[config.mk]
export PLATFORM = ihp-sg13g2
export DESIGN_NAME = gpio_io_regs
export DESIGN_NICKNAME = d
export VERILOG_FILES = /design/src/rtl/gpio_io_regs.sv
export SDC_FILE = /design/constraint.sdc
export NUM_CORES = 1
export LEC_CHECK = 0
export ABC_AREA = 1
export BUFFER_PORTS_ARGS = -buffer_cell sg13g2_buf_2
export CORE_UTILIZATION = 55
export DETAILED_ROUTE_END_ITERATION = 6
export HOLD_SLACK_MARGIN = 0.1
export PLACE_DENSITY = 0.81
export SLEW_MARGIN = 15
export SYNTH_ARGS = -nofsm -noshare
export SYNTH_HDL_FRONTEND = slang
export SYNTH_SLANG_ARGS = --single-unit
[constraint.sdc]
create_clock -name clk -period 6.4 [get_ports clk]
set_clock_uncertainty 0.05 [all_clocks]
set_input_delay 0.64 -clock clk [delete_from_list [all_inputs] [get_ports clk]]
set_output_delay 0.64 -clock clk [all_outputs]
set_load 0.02 [all_outputs]
[src/rtl/gpio_io_regs.sv]
// gpio_io_regs: bit-addressed memory-mapped GPIO/switch block.
// Each address selects one bit. Regions: OUT (R/W), IN (synchronised, RO),
// SW (debounced, RO), EVT (sticky rising-edge flags, W1C), MASK (R/W).
// Reads are registered. irq is the registered OR of the masked event flags.
module gpio_io_regs #(
   parameter int DATA_W  = 24,
   parameter int ADDR_W  = 8,
   parameter int N_OUT   = 36,
   parameter int N_IN    = 36,
   parameter int N_SW    = 4,
   parameter int DEB_CYC = 16
) (
   input  logic              clk,
   input  logic              rst,
   input  logic              wr_en,
   input  logic              rd_en,
   input  logic [ADDR_W-1:0] address,
   input  logic [DATA_W-1:0] dataIn,
   input  logic [N_SW-1:0]   switches,
   input  logic [N_IN-1:0]   gpio_in,
   output logic [N_OUT-1:0]  gpio_out,
   output logic [DATA_W-1:0] dataOut,
   output logic              rd_valid,
   output logic              irq
);

   localparam int NE        = N_IN + N_SW;
   localparam int OUT_BASE  = 0;
   localparam int IN_BASE   = OUT_BASE + N_OUT;
   localparam int SW_BASE   = IN_BASE + N_IN;
   localparam int EVT_BASE  = SW_BASE + N_SW;
   localparam int MASK_BASE = EVT_BASE + NE;
   localparam int TOP       = MASK_BASE + NE;
   localparam int CNT_W     = $clog2(DEB_CYC + 1);
   localparam logic [CNT_W-1:0] CNT_MAX = CNT_W'(DEB_CYC - 1);

   // The address space must be able to reach every mapped bit.
   if ((2 ** ADDR_W) <= TOP) begin : g_addr_too_small
      $error("gpio_io_regs: ADDR_W too small for the address map");
   end

   logic [N_OUT-1:0]  r_out;
   logic [N_IN-1:0]   r_in_s1, r_in_s2, r_in_s3;
   logic [N_SW-1:0]   r_sw_s1, r_sw_s2;
   logic [N_SW-1:0]   r_deb;
   logic [CNT_W-1:0]  r_cnt [N_SW];
   logic [NE-1:0]     r_evt;
   logic [NE-1:0]     r_mask;
   logic [DATA_W-1:0] r_dout;
   logic              r_rd_valid;
   logic              r_irq;

   logic [31:0]       w_addr;
   logic [N_OUT-1:0]  w_out_hit;
   logic [N_IN-1:0]   w_in_hit;
   logic [N_SW-1:0]   w_sw_hit;
   logic [NE-1:0]     w_evt_hit;
   logic [NE-1:0]     w_mask_hit;
   logic [N_OUT-1:0]  w_out_we;
   logic [NE-1:0]     w_mask_we;
   logic [NE-1:0]     w_evt_clr;
   logic [NE-1:0]     w_evt_set;
   logic [N_IN-1:0]   w_in_rise;
   logic [N_SW-1:0]   w_deb_upd;
   logic [N_SW-1:0]   w_deb_rise;
   logic              w_rd_bit;
   logic              w_unused;

   assign w_addr   = 32'(address);
   // Only bit 0 of the write data carries information.
   assign w_unused = &{1'b0, dataIn[DATA_W-1:1]};

   // One-hot decode of the bit address into each region; out-of-map hits nothing.
   always_comb begin
      w_out_hit  = '0;
      w_in_hit   = '0;
      w_sw_hit   = '0;
      w_evt_hit  = '0;
      w_mask_hit = '0;
      for (int i = 0; i < N_OUT; i++) w_out_hit[i]  = (w_addr == 32'(OUT_BASE + i));
      for (int i = 0; i < N_IN; i++)  w_in_hit[i]   = (w_addr == 32'(IN_BASE + i));
      for (int i = 0; i < N_SW; i++)  w_sw_hit[i]   = (w_addr == 32'(SW_BASE + i));
      for (int i = 0; i < NE; i++)    w_evt_hit[i]  = (w_addr == 32'(EVT_BASE + i));
      for (int i = 0; i < NE; i++)    w_mask_hit[i] = (w_addr == 32'(MASK_BASE + i));
   end

   assign w_out_we  = w_out_hit  & {N_OUT{wr_en}};
   assign w_mask_we = w_mask_hit & {NE{wr_en}};
   assign w_evt_clr = w_evt_hit  & {NE{wr_en & dataIn[0]}};
   assign w_in_rise = r_in_s2 & ~r_in_s3;
   assign w_evt_set = {w_deb_rise, w_in_rise};

   // Read mux over the current (pre-write) register state.
   assign w_rd_bit = (|(r_out  & w_out_hit))
                   | (|(r_in_s2 & w_in_hit))
                   | (|(r_deb  & w_sw_hit))
                   | (|(r_evt  & w_evt_hit))
                   | (|(r_mask & w_mask_hit));

   // Debounce decision: commit s2 once it has disagreed with deb for DEB_CYC cycles.
   always_comb begin
      w_deb_upd  = '0;
      w_deb_rise = '0;
      for (int j = 0; j < N_SW; j++) begin
         if ((r_sw_s2[j] != r_deb[j]) && (r_cnt[j] == CNT_MAX)) begin
            w_deb_upd[j]  = 1'b1;
            w_deb_rise[j] = r_sw_s2[j];
         end else begin
            w_deb_upd[j]  = 1'b0;
            w_deb_rise[j] = 1'b0;
         end
      end
   end

   // Two-flop synchronisers plus a previous-value stage for edge detection.
   always_ff @(posedge clk or posedge rst) begin
      if (rst) begin
         r_in_s1 <= '0;
         r_in_s2 <= '0;
         r_in_s3 <= '0;
         r_sw_s1 <= '0;
         r_sw_s2 <= '0;
      end else begin
         r_in_s1 <= gpio_in;
         r_in_s2 <= r_in_s1;
         r_in_s3 <= r_in_s2;
         r_sw_s1 <= switches;
         r_sw_s2 <= r_sw_s1;
      end
   end

   // Per-switch stability counters and debounced values.
   always_ff @(posedge clk or posedge rst) begin
      if (rst) begin
         r_deb <= '0;
         for (int j = 0; j < N_SW; j++) r_cnt[j] <= '0;
      end else begin
         for (int j = 0; j < N_SW; j++) begin
            if (w_deb_upd[j]) begin
               r_deb[j] <= r_sw_s2[j];
               r_cnt[j] <= '0;
            end else if (r_sw_s2[j] != r_deb[j]) begin
               r_cnt[j] <= r_cnt[j] + CNT_W'(1);
            end else begin
               r_cnt[j] <= '0;
            end
         end
      end
   end

   // Software-visible OUT, MASK and sticky EVT registers; a set beats a clear.
   always_ff @(posedge clk or posedge rst) begin
      if (rst) begin
         r_out  <= '0;
         r_mask <= '0;
         r_evt  <= '0;
      end else begin
         r_out  <= (r_out  & ~w_out_we)  | (w_out_we  & {N_OUT{dataIn[0]}});
         r_mask <= (r_mask & ~w_mask_we) | (w_mask_we & {NE{dataIn[0]}});
         r_evt  <= (r_evt  & ~w_evt_clr) | w_evt_set;
      end
   end

   // Registered read data, read-valid pulse and interrupt.
   always_ff @(posedge clk or posedge rst) begin
      if (rst) begin
         r_dout     <= '0;
         r_rd_valid <= 1'b0;
         r_irq      <= 1'b0;
      end else begin
         if (rd_en) begin
            r_dout <= {{(DATA_W-1){1'b0}}, w_rd_bit};
         end
         r_rd_valid <= rd_en;
         r_irq      <= |(r_evt & r_mask);
      end
   end

   assign gpio_out = r_out;
   assign dataOut  = r_dout;
   assign rd_valid = r_rd_valid;
   assign irq      = r_irq;

endmodule

==> results.py, run 1 <==
metrics = {
    "yosys": {
        "yosysMostFrequentCell": "dfrbpq_1",
        "synth.area.top_cells": "dfrbpq_1, nand3_1, mux2_1",
        "synth_top_area_share_pct": 60.1,
        "ys_seq_area_share_pct": 60.1,
        "synthFlopType": "dfrbpq_1",
        "synth_common_cells": "dfrbpq_1, nand3_1, nand2_1",
        "ys_ff_latch": 259,
        "syn_area_um2": 21100,
        "synth_top_area_cell": "dfrbpq_1",
        "synth_cells": 1137,
        "syn_avg_cell_area_um2": 18.6,
        "yosysWarnings": 1,
        "yosys.cell_types.count": 28,
    },
    "floorplan": {
        "die_w_um": 231,
        "core_um2": 37700,
        "die_h_um": 231,
        "die-area_um2": 53300,
        "rows": 51,
        "io_pins": 138,
        "n_tap_cell": 0,
        "start_util_pct": 56.1,
    },
    "cts": {
        "clk_pin_slew_ns": 0.03,
        "ctsResizeCount": 0,
        "clk_latency_ns": 0.31,
        "cts_tree": "built",
        "cts-root-buf": "buf_8",
        "numCtsBuffers": 42,
        "h-tree-depth": 3,
        "clkSinkCount": 259,
        "clock_path_buffers": 3,
        "ctsHoldBuffers": 0,
        "cts_setup_buffers": 0,
    },
    "detailed_routing": {
        "via_per_inst": 6.58,
        "wl_metal4_um": 3220,
        "ant_nets": 0,
        "drc": 0,
        "finalWirelength_um": 41400,
        "drt-metal2-wl_um": 19200,
        "metal3WireLength_um": 18800,
        "drt_pre_antenna_iters": 4,
        "drt_iter0_markers": 599,
        "route.vias.total": 8835,
        "wl_per_cell_um": 30.8,
    },
    "sta": {
        "tns_ns": 0,
        "drv_slew": 0,
        "setup_violations": 0,
        "fmax_mhz": 465,
        "period_needed_ns": 2.15,
        "period_share_pct": 33.6,
        "rsz0062_at_grt": "false",
        "drv_fanout": 0,
        "worst_slew_pin_slew_ns": 0.383,
        "slew_headroom_pct": 84.7,
        "hold_violations": 0,
    },
    "cells_and_area": {
        "n_fill_cell": 1750,
        "fin_util_pct": 63.9,
        "area_growth_pct": 13.9,
        "fin_nets": 1413,
        "stdcell_area_um2": 24100,
        "antenna_cells": 0,
        "final_layout_size_suffix_gt1_share_pct": 16.0,
    },
    "critical_path": {
        "max_stage_delay_ns": 0.24,
        "crit_end": "dataOut[0]$_DFFE_PP0P_",
        "crit_path_frequent_cell": "nand2_1",
        "critical_path.endpoint_type": "flip-flop",
        "reg2regPathDepth": 10,
        "cp_data_required_time_ns": 6.54,
        "r2r_end": "dataOut[0]$_DFFE_PP0P_",
        "path_cells": "buf_2 -> inv_2 -> nand2_2 -> nor2_2 -> buf_1 -> buf_1 -> buf_1 -> nand3_1 -> nand2_1 -> nor2_1 -> nand2_1 -> nor2_2 -> nand2_1 -> nor2_1 -> nand2_1 -> nor2b_1 -> nor2b_2",
        "path_class": "in -> reg",
        "setup.worst_path.start": "address[7]",
        "start_kind": "input pin",
        "r2r_setup_slack_ns": 5.20,
        "slowest_stage": "buf_1",
        "path_max_fanout": 8,
        "timing.rr.start": "r_evt[27]$_DFF_PP0_",
        "arrival_ns": 2.29,
    },
    "global_routing": {
        "grt_use_total_pct": 10.1,
        "grt_overflow": 0,
        "grt_pass1_vias": 8633,
        "grt_max_degree": 9,
        "grt_pass1_wl_um": 62700,
        "antenna_found_initial": 0,
    },
    "placed_design": {
        "gp_routability_congestion": 0.535,
        "placed_cell_area_um2": 22000,
        "hpwl_um": 31600,
        "io_buffers": 91,
    },
    "status": {
        "status": "completed",
    },
    "pwr": {
        "p_leak_nw": 1030,
        "cellPowerDensity_nw_per_um2": 162,
        "ir_drop_mv": 2.08,
    },
    "flow_run": {
        "maxCapViolCount": 0,
    },
    "worst_hold_path": {
        "hold_class": "reg -> reg",
    },
}
==> worst min-delay path by stage <==
stage                     cells after the start                    end             startpoint
after floorplan                               0   r_in_s2[0]$_DFF_PP0_   r_in_s1[0]$_DFF_PP0_
after global placement                        0   r_in_s2[8]$_DFF_PP0_   r_in_s1[8]$_DFF_PP0_
after detailed placement                      0   r_in_s2[0]$_DFF_PP0_   r_in_s1[0]$_DFF_PP0_
after CTS                                     0  r_in_s2[34]$_DFF_PP0_  r_in_s1[34]$_DFF_PP0_
after global routing                          0  r_in_s2[34]$_DFF_PP0_  r_in_s1[34]$_DFF_PP0_
final                                         0  r_in_s2[34]$_DFF_PP0_  r_in_s1[34]$_DFF_PP0_
==> layer usage <==
metal	track usage [%]	part of all wire, %
Metal2	24.3	46
Metal3	16.4	46
Metal4	0.675	7.8
Metal5	0	0.36
==> flip-flops by register name, summed over array words and instances (netlist names) <==
register  flops
r_in_s3      36
r_in_s1      36
rd_valid      1
r_evt        40
r_sw_s1       4
dataOut       1
gpio_out     36
r_deb         4
irq           1
r_cnt        20
r_in_s2      36
r_mask       40
r_sw_s2       4
==> layout make-up <==
cell class | instances | area [µm²] | area share [%]
flip-flops and latches | 259 | 12700 | 52.7
inverters | 81 | 468 | 1.95
clock buffers | 50 | 2070 | 8.61
tie cells | 23 | 167 | 0.694
repair buffers | 217 | 1740 | 7.23
multi-input cells | 713 | 6930 | 28.8
==> placed cells by master, fill, tap and decap left out <==
| cell | n |
|---|---|
| a221oi_1 | 5 |
| a22oi_1 | 8 |
| and3_1 | 1 |
| buf_1 | 126 |
| buf_16 | 41 |
| buf_2 | 91 |
| buf_8 | 9 |
| dfrbpq_1 | 259 |
| inv_1 | 70 |
| inv_2 | 9 |
| inv_4 | 2 |
| mux2_1 | 76 |
| nand2_1 | 182 |
| nand2_2 | 28 |
| nand2b_2 | 1 |
| nand3_1 | 186 |
| nand3b_1 | 1 |
| nand4_1 | 6 |
| nor2_1 | 62 |
| nor2_2 | 32 |
| nor2b_1 | 3 |
| nor2b_2 | 2 |
| nor3_1 | 18 |
| nor4_1 | 4 |
| o21ai_1 | 93 |
| or2_1 | 1 |
| tielo | 23 |
| xor2_1 | 4 |
==> critical path: cells and delay by family <==
kind | cells | cell delay [ns]
buf+inv | 5 | 0.74
simple gates | 12 | 0.88
==> power by group <==
group          internal [mW]  switching, mW
Sequential              2.21         0.0263
Clock                   1.03          0.473
Combinational         0.0509         0.0999
Total                   3.29          0.599
==> metrics by stage <==
| step | cells | hold WS [ns] | power, mW | setup WS, ns |
|---|---|---|---|---|
| floorplan | 1159 | 0.134 | 2.37 | 1.13 |
| global placement | 1293 | 0.134 | 2.39 | 4.02 |
| detailed placement | 1293 | 0.134 | 2.40 | 3.99 |
| CTS | 1343 | 0.138 | 3.89 | 4.31 |
| global route | 1343 | 0.141 | 3.97 | 4.13 |
| finish | 1343 | 0.139 | 3.89 | 4.25 |
==> kinds of logic (layout without fill, tap and decap cells) <==
logic type | count (synthesis) | in the layout | synth area share (%)
XOR/XNOR | 4 | 4 | 0.275
AO/OA/AOI/OAI | 106 | 106 | 4.75
buffers and inverters | 164 | 348 | 7.11
AND/OR/NAND/NOR | 527 | 527 | 21.2
flip-flops | 259 | 259 | 60.1
multiplexers | 76 | 76 | 6.53
other | 1 | 23 | 0.0344
(Power assumes the default switching activity.)
==> run 2: changes to the inputs <==
- ABC_AREA: 1 -> 0
- CORE_UTILIZATION: 55 -> 52
- clock period: 6.4 -> 1.77 ns (I/O delays scaled with it)
==> results.py, run 2 <==
metrics = {
    "sta": {
        "setup_violations": 0,
        "drv_slew": 0,
        "drv_fanout": 0,
        "period_share_pct": 80.1,
        "worst_slew_pin_slew_ns": 0.387,
        "slew_headroom_pct": 84.6,
        "hold_violations": 0,
        "rsz0062_at_grt": "false",
        "period_needed_ns": 1.42,
        "finalWorstSetupSlack_ns": 0.352,
        "fmax_mhz": 705,
        "timing.hold.ws_ns": 0.137,
        "tns_ns": 0,
    },
    "global_routing": {
        "grt_overflow": 0,
        "grt_pass1_vias": 8576,
        "grt_use_total_pct": 10.7,
        "grt_pass1_wl_um": 66600,
        "antenna_found_initial": 0,
        "grt_max_degree": 9,
    },
    "detailed_routing": {
        "drt_iter0_markers": 842,
        "wl_per_cell_um": 35.6,
        "ant_nets": 0,
        "drc": 0,
        "drt_pre_antenna_iters": 5,
        "route.vias.total": 8815,
        "via_per_inst": 6.95,
        "finalWirelength_um": 45200,
    },
    "placed_design": {
        "gp_routability_congestion": 0.593,
        "hpwl_um": 33900,
        "pre_cts_ws_ns": 0.0897,
        "io_buffers": 91,
        "placed_cell_area_um2": 21600,
    },
    "worst_hold_path": {
        "hold_class": "reg -> reg",
        "min-delay-start": "r_in_s1[22]$_DFF_PP0_",
    },
    "critical_path": {
        "critical_path.endpoint_type": "flip-flop",
        "arrival_ns": 1.54,
        "path_class": "in -> reg",
        "setup.worst_path.start": "address[1]",
        "start_kind": "input pin",
        "cp_data_required_time_ns": 1.90,
        "path_max_fanout": 8,
        "timing.rr.start": "r_in_s2[23]$_DFF_PP0_",
    },
    "pwr": {
        "cellPowerDensity_nw_per_um2": 583,
        "p_leak_nw": 1110,
        "ir_drop_mv": 9.42,
    },
    "yosys": {
        "synth_common_cells": "dfrbpq_1, nor2_1, o21ai_1",
        "synth_cells": 996,
        "syn_avg_cell_area_um2": 20.7,
        "synth.area.top_cells": "dfrbpq_1, mux2_1, nor2_1",
        "syn_area_um2": 20600,
        "yosys.cell_types.count": 38,
        "synth_top_area_share_pct": 61.7,
        "yosysWarnings": 1,
        "synth_top_area_cell": "dfrbpq_1",
        "ys_ff_latch": 259,
        "synthFlopType": "dfrbpq_1",
        "ys_seq_area_share_pct": 61.7,
        "yosysMostFrequentCell": "dfrbpq_1",
    },
    "cells_and_area": {
        "fin_util_pct": 62.6,
        "top_regs": "r_evt (40), r_mask (40)",
        "stdcell_area_um2": 24400,
        "final_layout_size_suffix_gt1_share_pct": 15.5,
        "fin_nets": 1338,
        "n_fill_cell": 1813,
        "mostFrequentLayoutCell": "dfrbpq_1",
        "antenna_cells": 0,
        "mostFrequentLayoutCells": "dfrbpq_1, buf_1, nor2_1, buf_2, o21ai_1",
        "area_growth_pct": 18.5,
    },
    "cts": {
        "cts-root-buf": "buf_8",
        "clk_pin_slew_ns": 0.02,
        "clkSinkCount": 259,
        "h-tree-depth": 3,
        "cts_setup_buffers": 0,
        "cts_tree": "built",
        "clk_latency_ns": 0.31,
        "clock_path_buffers": 3,
        "numCtsBuffers": 42,
    },
    "floorplan": {
        "die-area_um2": 54700,
        "io_pins": 138,
        "core_um2": 39000,
        "die_h_um": 234,
        "start_util_pct": 52.8,
        "rows": 52,
        "n_tap_cell": 0,
        "die_w_um": 234,
    },
    "flow_run": {
        "maxCapViolCount": 0,
    },
    "status": {
        "status": "completed",
    },
}
run 2: cell types whose count changed after synthesis, moves of 28 or more:
cell,before,now
nand2_1,182,36
nor2_2,32,4
inv_1,70,41
nand3_1,186,78
nor2_1,62,110
a22oi_1,8,61
run 2: cells by family after synthesis:
kind of cell | after synthesis | synth area share (%)
xor+xnor | 16 | 1.13
simple gates | 342 | 15.0
mux | 80 | 7.05
other cells | 1 | 0.0353
buf+inv | 127 | 6.96
compound gates | 171 | 8.21
flops | 259 | 61.7
run 2: repair_timing:
| action | CTS | global route |
|---|---|---|
| gates resized for setup | 0 | 0 |
| hold buffers | 42 | 0 |
| hold endpoints to repair | 44 | 0 |
run 2: critical path: stages:
cell	delay [ns]
buf_2	0.11
buf_2	0.15
nand2b_1	0.14
buf_1	0.15
nor4_1	0.08
a22oi_1	0.11
and4_2	0.21
nand4_1	0.14
nor4_2	0.19
a22oi_1	0.09
run 2: where the power goes:
group	switching (mW)	total, mW	internal, mW
sequential	0.123	8.12	7.99
combinational	0.394	0.668	0.274
clock	1.70	5.42	3.72
run 2: worst paths after layout:
path	to	slack, ns	depth (start not counted)
setup reg to reg	dataOut[0]$_DFFE_PP0P_	0.48	6
hold / removal	r_in_s2[22]$_DFF_PP0_	0.14	0
setup / recovery	dataOut[0]$_DFFE_PP0P_	0.35	10
hold reg to reg	r_in_s2[22]$_DFF_PP0_	0.14	0
min in group asynchronous	r_in_s3[32]$_DFF_PP0_	0.47	3
max in group asynchronous	r_evt[33]$_DFF_PP0_	0.58	6
run 2: layout make-up:
class / count / area [µm²] / share of cell area, %
flip-flops and latches: 259 / 12700 / 52.0
multi-input cells: 609 / 6450 / 26.5
repair buffers: 286 / 2770 / 11.4
clock buffers: 50 / 2070 / 8.50
inverters: 41 / 229 / 0.938
tie cells: 23 / 167 / 0.685
run 2: per-layer routing:
metal / up-vias / GRT usage, % / wire length [µm]
Metal5: - / 0.203 / 658
Metal4: 68 / 1.50 / 4880
Metal3: 643 / 16.6 / 19100
Metal2: 3904 / 25.8 / 20500
Metal1: 4200 / - / -
run 2: per-stage QoR:
stage          total power [mW]  cells
2_1_floorplan              8.55   1018
3_3_place_gp               8.74   1176
3_5_place_dp               8.76   1176
4_1_cts                    14.2   1268
5_1_grt                    14.5   1268
6_report                   14.2   1268
